<file path="src/rtl/rf_pkg.sv">
// Shared widths and types for the register-file writeback scheduler.
package rf_pkg;
  localparam int RF_DW    = 16;
  localparam int RF_AW    = 3;
  localparam int RF_NREGS = 8;

  typedef logic [RF_AW-1:0] rf_addr_t;
  typedef logic [RF_DW-1:0] rf_data_t;
endpackage

</file>
<file path="src/rtl/rr_arb2.sv">
// Two-way round-robin arbiter; last_grant advances only when a grant is taken.
module rr_arb2 (
  input  logic       clk,
  input  logic       reset,
  input  logic [1:0] req,
  input  logic       advance,
  output logic [1:0] gnt
);
  logic last_grant;

  // On contention favour the requester that did not win last time.
  always_comb begin
    gnt = req;
    if (req == 2'b11) gnt = last_grant ? 2'b01 : 2'b10;
  end

  always_ff @(posedge clk) begin
    if (reset)        last_grant <= 1'b1;
    else if (advance) last_grant <= gnt[1];
  end
endmodule

</file>
<file path="src/rtl/rf_wb_sched.sv">
// Writeback port sharing, pending-write scoreboard and issue hazard stall
// in front of the register file.
module rf_wb_sched
  import rf_pkg::*;
#(
  parameter int DW    = RF_DW,
  parameter int AW    = RF_AW,
  parameter int NREGS = RF_NREGS
) (
  input  logic             clk,
  input  logic             reset,
  input  logic             issue_valid,
  input  logic [AW-1:0]    issue_dst,
  input  logic [AW-1:0]    issue_src_a,
  input  logic [AW-1:0]    issue_src_b,
  output logic             issue_ready,
  input  logic             wb0_valid,
  input  logic [AW-1:0]    wb0_addr,
  input  logic [DW-1:0]    wb0_data,
  output logic             wb0_ready,
  input  logic             wb1_valid,
  input  logic [AW-1:0]    wb1_addr,
  input  logic [DW-1:0]    wb1_data,
  output logic             wb1_ready,
  output logic             rf_wr,
  output logic [AW-1:0]    rf_wr_addr,
  output logic [DW-1:0]    rf_d_in,
  output logic [NREGS-1:0] busy,
  output logic             err_wb
);
  logic [1:0]       gnt;
  logic             wb_acc;
  logic             issue_fire;
  logic [NREGS-1:0] busy_nxt;

  rr_arb2 u_arb (
    .clk     (clk),
    .reset   (reset),
    .req     ({wb1_valid, wb0_valid}),
    .advance (wb_acc),
    .gnt     (gnt)
  );

  assign wb0_ready = gnt[0];
  assign wb1_ready = gnt[1];
  // A grant is only ever given to a valid requester, so any grant is an accept.
  assign wb_acc    = |gnt;

  assign issue_ready = !(busy[issue_dst] | busy[issue_src_a] | busy[issue_src_b]);
  assign issue_fire  = issue_valid && issue_ready;

  // Clear lands on the same edge the file is written; the issue stall keeps
  // a set and a clear of the same bit from ever coinciding.
  always_comb begin
    busy_nxt = busy;
    if (rf_wr)      busy_nxt[rf_wr_addr] = 1'b0;
    if (issue_fire) busy_nxt[issue_dst]  = 1'b1;
  end

  always_ff @(posedge clk) begin
    if (reset) begin
      rf_wr      <= 1'b0;
      rf_wr_addr <= '0;
      rf_d_in    <= '0;
      busy       <= '0;
      err_wb     <= 1'b0;
    end else begin
      rf_wr <= wb_acc;
      if (wb_acc) begin
        rf_wr_addr <= gnt[1] ? wb1_addr : wb0_addr;
        rf_d_in    <= gnt[1] ? wb1_data : wb0_data;
      end
      busy <= busy_nxt;
      if (rf_wr && !busy[rf_wr_addr]) err_wb <= 1'b1;
    end
  end
endmodule

</file>
<file path="config.mk">
export PLATFORM = asap7
export DESIGN_NAME = rf_wb_sched
export DESIGN_NICKNAME = d
export VERILOG_FILES = /design/src/rtl/rf_pkg.sv /design/src/rtl/rr_arb2.sv /design/src/rtl/rf_wb_sched.sv
export SDC_FILE = /design/constraint.sdc
export NUM_CORES = 1
export LEC_CHECK = 0
export BUFFER_PORTS_ARGS = -buffer_cell BUFx4_ASAP7_75t_R
export CAP_MARGIN = 5
export CORE_ASPECT_RATIO = 1.25
export CORE_UTILIZATION = 50
export CORNER = BC
export DETAILED_ROUTE_END_ITERATION = 10
export PLACE_DENSITY = 0.87
export SYNTH_ARGS = -nofsm -noshare
export SYNTH_HDL_FRONTEND = slang
export SYNTH_SLANG_ARGS = --single-unit
</file>
<file path="constraint.sdc">
# times in ps, capacitances in fF
create_clock -name clk -period 380 [get_ports clk]
set_clock_uncertainty 5 [all_clocks]
set_input_delay 57 -clock clk [delete_from_list [all_inputs] [get_ports clk]]
set_output_delay 57 -clock clk [all_outputs]
set_load 10 [all_outputs]
</file>
==> results of run 1 <==
==> stage by stage <==
stage               power (W)  util [%]  cells
detailed placement   0.000252      68.9    367
CTS                  0.000334      70.4    375
finish               0.000333      70.4    375
floorplan            0.000215         -    236
global placement     0.000252      68.9    367
global route         0.000342      70.4    375
==> final cells by class <==
| class | instances | area share [%] |
|---|---|---|
| Multi-Input combinational cell | 148 | 41.1 |
| Sequential cell | 30 | 23.5 |
| Timing Repair Buffer | 84 | 23.0 |
| Inverter | 45 | 5.60 |
| Tap cell | 60 | 4.70 |
| Clock buffer | 8 | 2.11 |
==> state kept, by name, indices dropped and copies added (netlist names) <==
name / count
busy: 8
rf_wr: 1
u_arb.last_grant: 1
rf_wr_addr: 3
rf_d_in: 16
err_wb: 1
==> how the worst min path moves through the flow <==
| stage | startpoint | to |
|---|---|---|
| 6_report | reset | err_wb |
| 5_1_grt | reset | err_wb |
| 4_1_cts | reset | err_wb |
| 3_5_place_dp | err_wb | err_wb |
| 3_3_place_gp | err_wb | err_wb |
| 2_1_floorplan | err_wb | err_wb |
==> where the power goes <==
part           switching [W]  internal [W]  total [W]
clock              0.0000403     0.0000449  0.0000852
combinational      0.0000608     0.0000531   0.000114
sequential        0.00000587      0.000128   0.000133
total               0.000107      0.000226   0.000333
==> cell families after synthesis <==
group	Yosys count
buffers and inverters	58
AND/OR/NAND/NOR	65
flip-flops	30
AO/OA/AOI/OAI	83
==> layer usage <==
layer	track usage [%]	up-vias	routed length [um]
M1	-	959	-
M7	0	-	0
M4	4.29	53	57
M5	4.54	0	49
M6	0	0	0
M3	18.4	137	289
M2	15.5	1132	197
==> cell usage after synthesis, types with 2 or more instances <==
library cell	count	share of area (%)
DFFHQNx1	30	32
INVx3	2	0.54
INVx2	4	0.86
AOI21x1	4	1.7
AO21x1	22	7.1
AOI211x1	4	2.6
OR3x1	7	2.2
BUFx2	10	2.7
AND2x2	24	7.7
BUFx6f	2	1.1
AND3x1	8	2.6
NOR2x1	4	1.3
OA21x2	8	3.0
INVx1	39	6.3
AO22x2	3	1.6
OA211x2	17	7.3
NAND2x1	16	5.1
AND4x1	3	1.1
AO22x1	19	9.1
AO21x2	5	1.9
==> critical path, delay by kind of cell (launching register included) <==
| kind | cells | cell delay (ps) |
|---|---|---|
| AOI/OAI and AO/OA | 3 | 83 |
| DFF | 1 | 57 |
| and+or+nand+nor | 2 | 31 |
| buffers and inverters | 1 | 24 |
==> results.sh, run 1 <==
export IMPL_leakage_nw=23.5
export IMPL_drive_above_1_share_pct=50.2
export IMPL_critPathCaptureType="output port"
export IMPL_hold_path_class="input port to register"
export IMPL_num_fill_cells=277
export IMPL_regToRegSetupSlack_ps=161
export IMPL_vias=2281
export IMPL_rr_worst_depth=7
export IMPL_numPortBuffers=83
export IMPL_row_count=30
export IMPL_arrival_ps=234
export IMPL_max_slew_margin_pct=69.5
export IMPL_drt_first_pass_iters=3
export IMPL_syn_inst=236
export IMPL_layout_common_cells="BUFx4 (83), INVx1 (39), DFFHQNx1 (30)"
export IMPL_syn_area_um2=27.3
export IMPL_fin_nets=366
export IMPL_finalHoldViolCount=0
export IMPL_post_route_min_period_ps=296
export IMPL_cts_resized=0
export IMPL_synth_compound_area_share_pct=34.7
export IMPL_r2r_start="u_arb.last_grant"
export IMPL_clock_sinks=30
export IMPL_diodes=0
export IMPL_worst_slack_ps=84.4
export IMPL_synth_fa_ha_area_share_pct=0
export IMPL_die_x_um=8.60
export IMPL_grt_pass1_wl_um=996
export IMPL_wirelength_um=593
export IMPL_cts_post_setup_buffers_inserted=0
export IMPL_synth_ff_type="DFFHQNx1"
export IMPL_place_area_um2=36.5
export IMPL_post_place_ws_ps=97.5
export IMPL_fp_dieH_um=10.3
export IMPL_place_gp_congestion=0.537
export IMPL_hold_path_depth=2
export IMPL_core_area_um2=52.9
export IMPL_initial_utilization_pct=51.5
export IMPL_grtUsageTotal_pct=8.74
export IMPL_path_clk_slew_ps=22
export IMPL_viasPerCell=6.08
export IMPL_crit_required_ps=318
export IMPL_cap_violations=0
export IMPL_finalSetupTns_ps=0
export IMPL_seqCellArea_um2=8.75
export IMPL_status="finished clean"
export IMPL_cts_made_buffers=5
export IMPL_ctsHoldBuffers=0
export IMPL_yosys_cell_types_count=25
export IMPL_yosysSeqAreaShare_pct=32.1
export IMPL_drc=0
export IMPL_cts_root_buf="BUFx2"
export IMPL_yosys_warnings=1
export IMPL_dp_hpwl_um=497
export IMPL_first_global_vias=2367
export IMPL_h_tree_depth=2
export IMPL_holdWs_ps=28.9
export IMPL_synth_xor_area_share_pct=0
export IMPL_ant_nets=0
export IMPL_wl_per_cell_um=1.58
export IMPL_cellPowerDensity_nw_per_um2=8930
export IMPL_grt_start_max_net_pins=21
export IMPL_multi_input_area_um2=15.3
export IMPL_reg2reg_to="rf_d_in[11]"
export IMPL_ir_worst_vdd_uv=2670
export IMPL_clk_path_buf_depth=2
export IMPL_worstMarginPinSlew_ps=97.5
export IMPL_period_share_pct=77.8
export IMPL_max_freq_mhz=3380
export IMPL_synth_async_sr_flop_share_pct=0
export IMPL_synthSimpleGateAreaFrac_pct=21.5
export IMPL_cp_max_fo=9
export IMPL_cp_slowest_cell="DFFHQNx1"
export IMPL_stdcell_area_um2=37.2
export IMPL_slowest_delay_ps=57
export IMPL_report_final_slew_viol_count=0
export IMPL_final_common_cell="BUFx4"
export IMPL_syn_mean_instance_area_um2=0.115
export IMPL_dieArea_um2=88.2
export IMPL_synth_comb_area_leader="compound AO/OA/AOI/OAI gates"
export IMPL_grt_setup_unrepaired="false"
export IMPL_syn2layout_area_growth_pct=36.7
export IMPL_grt_overflow=0
export IMPL_cts_tree="done"
export IMPL_synthesis_nets=288
export IMPL_cp_cell_sequence="NAND2x1 > OA211x2 > OR3x1 > AOI211x1 > OA21x2 > BUFx4"
export IMPL_startpoint="busy[6]"
export IMPL_drtIter0Drc=26
export IMPL_ys_ff_latch=30
export IMPL_endpoint="issue_ready"
export IMPL_clock_latency_ps=37
export IMPL_path_class="register to output port"
export IMPL_ios=84
export IMPL_crit_path_start_kind="register"
export IMPL_setup_viol=0
Note: power is estimated with default switching activity, not from simulation.
==> run 2: changes to the inputs <==
ABC_AREA = 1   (was default)
PLACE_DENSITY = 0.85   (was 0.87)
clock period = 300 ps   (was 380 ps; I/O delays follow)
==> results.sh, run 2 <==
export IMPL_status="finished clean"
export IMPL_ctsHoldBuffers=0
export IMPL_critPathCaptureType="output port"
export IMPL_cts_post_setup_buffers_inserted=0
export IMPL_ios=84
export IMPL_ant_nets=0
export IMPL_grt_setup_unrepaired="false"
export IMPL_wl_m2_um=216
export IMPL_switching_share_pct=34.7
export IMPL_drtIter0Drc=37
export IMPL_hold_path_depth=3
export IMPL_cp_slowest_cell="DFFHQNx1"
export IMPL_largest_reg_flops=16
export IMPL_syn_mean_instance_area_um2=0.116
export IMPL_cp_cell_sequence="NAND2x1 > NAND2x1 > AOI21x1 > NOR2x2 > NAND2x2 > NOR2x2 > BUFx4"
export IMPL_ir_worst_vdd_uv=3250
export IMPL_cts_tree="done"
export IMPL_intPower_w=0.000291
export IMPL_drc=0
export IMPL_first_global_vias=2473
export IMPL_finalSetupTns_ps=0
export IMPL_yosysTopAreaCell="DFFHQNx1"
export IMPL_diodes=0
export IMPL_grtUsageTotal_pct=8.56
export IMPL_synthSimpleGateAreaFrac_pct=27.9
export IMPL_critical_path_top_delay_family="simple AND/OR/NAND/NOR gates"
export IMPL_wl_per_cell_um=1.59
export IMPL_syn_area_um2=29.9
export IMPL_rr_worst_depth=8
export IMPL_cts_root_buf="BUFx2"
export IMPL_clock_sinks=30
export IMPL_h_tree_depth=2
export IMPL_power_w=0.000445
export IMPL_pwr_share_comb_pct=36.9
export IMPL_clock_latency_ps=37
export IMPL_path_clk_slew_ps=21
export IMPL_path_class="register to output port"
export IMPL_cts_resized=0
export IMPL_yosysSeqAreaShare_pct=29.3
export IMPL_cp_max_fo=9
export IMPL_wl_m4_um=72
export IMPL_dieArea_um2=94.8
export IMPL_post_route_min_period_ps=265
export IMPL_synth_top_area_share_pct=29.3
export IMPL_viasPerCell=6.11
export IMPL_dp_hpwl_um=513
export IMPL_synth_common_cells="INVx1 (39), NOR2x1 (37), AO21x1 (30), DFFHQNx1 (30), AND2x2 (24)"
export IMPL_hold_start="wb0_valid"
export IMPL_route_m3_wl_um=307
export IMPL_multi_input_area_um2=17.6
export IMPL_synth_compound_area_share_pct=31.0
export IMPL_syn_inst=258
export IMPL_power_share_clock_pct=24.3
export IMPL_largestRegisters="rf_d_in x16, busy x8, rf_wr_addr x3"
export IMPL_row_count=31
export IMPL_synthesis_nets=310
export IMPL_finalHoldViolCount=0
export IMPL_ys_ff_latch=30
export IMPL_seqCellArea_um2=8.75
export IMPL_fp_dieH_um=10.6
export IMPL_arrival_ps=215
export IMPL_leakage_nw=23.5
export IMPL_setup_viol=0
export IMPL_grt_start_max_net_pins=30
export IMPL_yosysMostFrequentCell="INVx1"
export IMPL_fin_cells=398
export IMPL_crit_path_start_kind="register"
export IMPL_yosys_warnings=1
export IMPL_clk_path_buf_depth=2
export IMPL_crit_cells=7
export IMPL_max_slew_margin_pct=75.1
export IMPL_max_freq_mhz=3780
export IMPL_synth_async_sr_flop_share_pct=0
export IMPL_synthTopCellsByArea="DFFHQNx1 (29%), NOR2x1 (11%), AO21x1 (8.8%)"
export IMPL_reg2reg_to="busy[3]"
export IMPL_dp_cells=390
export IMPL_r2r_start="busy[4]"
export IMPL_final_common_cell="BUFx4"
export IMPL_yosys_cell_types_count=21
export IMPL_crit_required_ps=250
export IMPL_regToRegSetupSlack_ps=119
export IMPL_die_x_um=8.91
export IMPL_cellPowerDensity_nw_per_um2=11200
export IMPL_p_seq_share_pct=38.8
export IMPL_cp_num_buf_inv=1
export IMPL_period_share_pct=88.2
export IMPL_grt_pass1_wl_mm=1.04
export IMPL_cap_violations=0
export IMPL_num_fill_cells=327
export IMPL_vias=2432
export IMPL_cts_made_buffers=5
export IMPL_initial_utilization_pct=52.0
export IMPL_core_area_um2=57.4
export IMPL_netSwitchingPower_w=0.000154
export IMPL_numPortBuffers=83
export IMPL_worstMarginPinSlew_ps=79.8
export IMPL_synth_comb_area_leader="compound AO/OA/AOI/OAI gates"
export IMPL_slowest_delay_ps=55
export IMPL_synth_xor_area_share_pct=0
export IMPL_layout_common_cells="BUFx4 (83), INVx1 (39), NOR2x1 (37)"
export IMPL_synth_fa_ha_area_share_pct=0
export IMPL_synth_ff_type="DFFHQNx1"
export IMPL_hold_path_class="input port to register"
export IMPL_report_final_slew_viol_count=0
export IMPL_wirelength_um=634
export IMPL_worstHoldEndpoint="u_arb.last_grant"
export IMPL_top_register="rf_d_in"
export IMPL_drive_above_1_share_pct=38.1
export IMPL_place_gp_congestion=0.582
export IMPL_drt_first_pass_iters=3
export IMPL_grt_overflow=0
export IMPL_fin_nets=387
export IMPL_syn2layout_area_growth_pct=32.7
[run 2: power by group through the flow]
stage / Combinational (W) / Sequential (W) / Clock (W)
2_1_floorplan: 0.000118 / 0.000177 / 0
3_3_place_gp: 0.000164 / 0.000178 / 0
3_5_place_dp: 0.000165 / 0.000178 / 0
4_1_cts: 0.000165 / 0.000173 / 0.000109
5_1_grt: 0.000170 / 0.000173 / 0.000113
6_report: 0.000164 / 0.000173 / 0.000108
[run 2: how the worst max path moves through the flow]
stage                     slack, ps           start     endpoint
final                            35         busy[4]  issue_ready
after detailed placement         59    issue_dst[0]  issue_ready
after global routing             27         busy[4]  issue_ready
after global placement           61    issue_dst[0]  issue_ready
after floorplan                 102  issue_src_a[1]  issue_ready
after CTS                        36         busy[4]  issue_ready
[run 2: worst min-delay path: stages]
cell and delay (ps):
BUFx4 16, OA21x2 16, NAND2x1 6
[run 2: routing by layer]
layer | track usage (%) | vias up | share of wire [%]
M1 | - | 1015 | -
M2 | 16.5 | 1223 | 34
M3 | 17.0 | 150 | 48
M4 | 4.57 | 44 | 11
M5 | 3.76 | 0 | 6.0
M6 | 0 | 0 | 0
M7 | 0 | - | 0
[run 2: cell families (layout without fill, tap and decap cells)]
kind of cell,after synthesis,count (layout)
simple gates,86,86
compound gates,84,84
flops,30,30
buf+inv,58,136
[run 2: area by class of cell]
cell class,instances,area share (%)
Clock buffer,8,1.99
Multi-Input combinational cell,170,44.4
Sequential cell,30,22.1
Inverter,42,5.00
Tap cell,62,4.56
Timing Repair Buffer,86,22.0
[run 2: through the flow]
stage	area, um2	hold WS (ps)	utilization, %	worst slack, ps
after floorplan	29.9	30.4	-	102
after global placement	38.9	31.2	67.7	61.4
after detailed placement	38.9	31.5	67.7	58.6
after CTS	39.7	26.9	69.1	36.2
after global routing	39.7	26.0	69.1	27.4
final	39.7	27.4	69.1	35.4
==> run 3: changes to the inputs <==
CORE_UTILIZATION = 45   (was 50)
PLACE_DENSITY = 0.79   (was 0.85)
==> results.sh, run 3 (synthesis results as in run 2) <==
export IMPL_status="finished clean"
export IMPL_largest_reg_flops=16
export IMPL_ctsHoldBuffers=0
export IMPL_regToRegSetupSlack_ps=120
export IMPL_fp_dieH_um=11.1
export IMPL_power_share_clock_pct=24.4
export IMPL_wl_m4_um=63
export IMPL_cp_max_fo=9
export IMPL_p_seq_share_pct=38.7
export IMPL_rr_worst_depth=8
export IMPL_core_area_um2=64.5
export IMPL_clk_path_buf_depth=2
export IMPL_drtIter0Drc=48
export IMPL_top_register="rf_d_in"
export IMPL_place_gp_congestion=0.568
export IMPL_hold_path_class="input port to register"
export IMPL_largestRegisters="rf_d_in x16, busy x8, rf_wr_addr x3"
export IMPL_cap_violations=0
export IMPL_post_route_min_period_ps=261
export IMPL_grt_overflow=0
export IMPL_clock_latency_ps=37
export IMPL_period_share_pct=87.1
export IMPL_finalHoldViolCount=0
export IMPL_critPathCaptureType="output port"
export IMPL_finalSetupTns_ps=0
export IMPL_crit_required_ps=250
export IMPL_viasPerCell=6.24
export IMPL_max_slew_margin_pct=74.8
export IMPL_cts_tree="done"
export IMPL_hold_path_depth=3
export IMPL_first_global_vias=2464
export IMPL_route_m3_wl_um=319
export IMPL_pwr_share_comb_pct=36.9
export IMPL_stdcell_area_um2=39.8
export IMPL_layout_common_cells="BUFx4 (83), INVx1 (39), NOR2x1 (37)"
export IMPL_vias=2507
export IMPL_worstMarginPinSlew_ps=80.5
export IMPL_fin_nets=387
export IMPL_dp_cells=394
export IMPL_endpoint="issue_ready"
export IMPL_cts_root_buf="BUFx2"
export IMPL_leakage_nw=23.5
export IMPL_row_count=33
export IMPL_die_x_um=9.29
export IMPL_netSwitchingPower_w=0.000156
export IMPL_power_w=0.000446
export IMPL_num_fill_cells=379
export IMPL_ir_worst_vdd_uv=2370
export IMPL_reg2reg_to="busy[1]"
export IMPL_ios=84
export IMPL_path_clk_slew_ps=21
export IMPL_grt_setup_unrepaired="false"
export IMPL_final_common_cell="BUFx4"
export IMPL_wirelength_um=650
export IMPL_fin_cells=402
export IMPL_place_area_um2=39.0
export IMPL_dp_hpwl_um=526
export IMPL_switching_share_pct=34.9
export IMPL_ant_nets=0
export IMPL_clock_sinks=30
export IMPL_dieArea_um2=103
export IMPL_drt_first_pass_iters=3
export IMPL_crit_path_start_kind="register"
export IMPL_report_final_slew_viol_count=0
export IMPL_intPower_w=0.000291
export IMPL_h_tree_depth=2
export IMPL_cellPowerDensity_nw_per_um2=11200
export IMPL_cp_cell_sequence="NAND2x1 > NAND2x1 > AOI21x1 > NOR2x2 > NAND2x2 > NOR2x2 > BUFx4"
export IMPL_grtUsageTotal_pct=8.09
export IMPL_max_freq_mhz=3830
export IMPL_wl_per_cell_um=1.62
export IMPL_wl_m2_um=228
export IMPL_grt_start_max_net_pins=30
export IMPL_arrival_ps=211
export IMPL_slowest_delay_ps=54
export IMPL_cts_post_setup_buffers_inserted=0
export IMPL_startpoint="busy[4]"
export IMPL_initial_utilization_pct=46.3
export IMPL_syn2layout_area_growth_pct=33.1
export IMPL_cts_resized=0
export IMPL_r2r_start="busy[4]"
export IMPL_grt_pass1_wl_mm=1.09
export IMPL_cts_made_buffers=5
export IMPL_path_class="register to output port"
export IMPL_numPortBuffers=83
export IMPL_drive_above_1_share_pct=38.1
export IMPL_cp_slowest_cell="DFFHQNx1"
export IMPL_setup_viol=0
export IMPL_diodes=0
export IMPL_drc=0
[run 3: cell type report]
type	count	area [um2]	area share, %
Multi-Input combinational cell	170	17.6	44.2
Clock buffer	8	0.787	1.98
Inverter	42	1.98	4.99
Timing Repair Buffer	86	8.73	22.0
Sequential cell	30	8.75	22.0
Tap cell	66	1.92	4.84
[run 3: per-layer routing]
metal | global-route usage [%] | part of all wire (%) | vias to the layer above
M4 | 3.72 | 9.7 | 47
M1 | - | - | 1015
M3 | 15.7 | 49 | 163
M5 | 3.42 | 5.8 | 0
M6 | 0 | 0 | 0
M2 | 16.7 | 35 | 1282
M7 | 0 | 0 | -
[run 3: how the worst min path moves through the flow]
| stage | end | startpoint | slack [ps] |
|---|---|---|---|
| after floorplan | err_wb | err_wb | 30 |
| after global placement | err_wb | err_wb | 31 |
| after detailed placement | err_wb | err_wb | 31 |
| after CTS | u_arb.last_grant | wb0_valid | 27 |
| after global routing | u_arb.last_grant | wb0_valid | 27 |
| final | u_arb.last_grant | wb0_valid | 28 |
[run 3: through the flow]
stage	utilization (%)	worst slack (ps)	hold slack, ps
CTS	61.7	38.9	27.4
floorplan	-	102	30.4
detailed placement	60.5	59.3	31.4
finish	61.7	38.6	27.8
global route	61.7	30.3	26.9
global placement	60.5	61.6	31.2
[run 3: critical path: cells and delay by family, from the launching register on]
kind	cells	cell delay (ps)
AND/OR/NAND/NOR	5	71
flip-flops	1	54
buffers and inverters	1	35
AO/OA/AOI/OAI	1	12
[run 3: power groups by stage]
stage / registers [W] / logic (W) / clock network, W
floorplan: 0.000177 / 0.000118 / 0
global placement: 0.000178 / 0.000164 / 0
detailed placement: 0.000178 / 0.000165 / 0
CTS: 0.000173 / 0.000165 / 0.000110
global route: 0.000173 / 0.000171 / 0.000115
finish: 0.000173 / 0.000165 / 0.000109
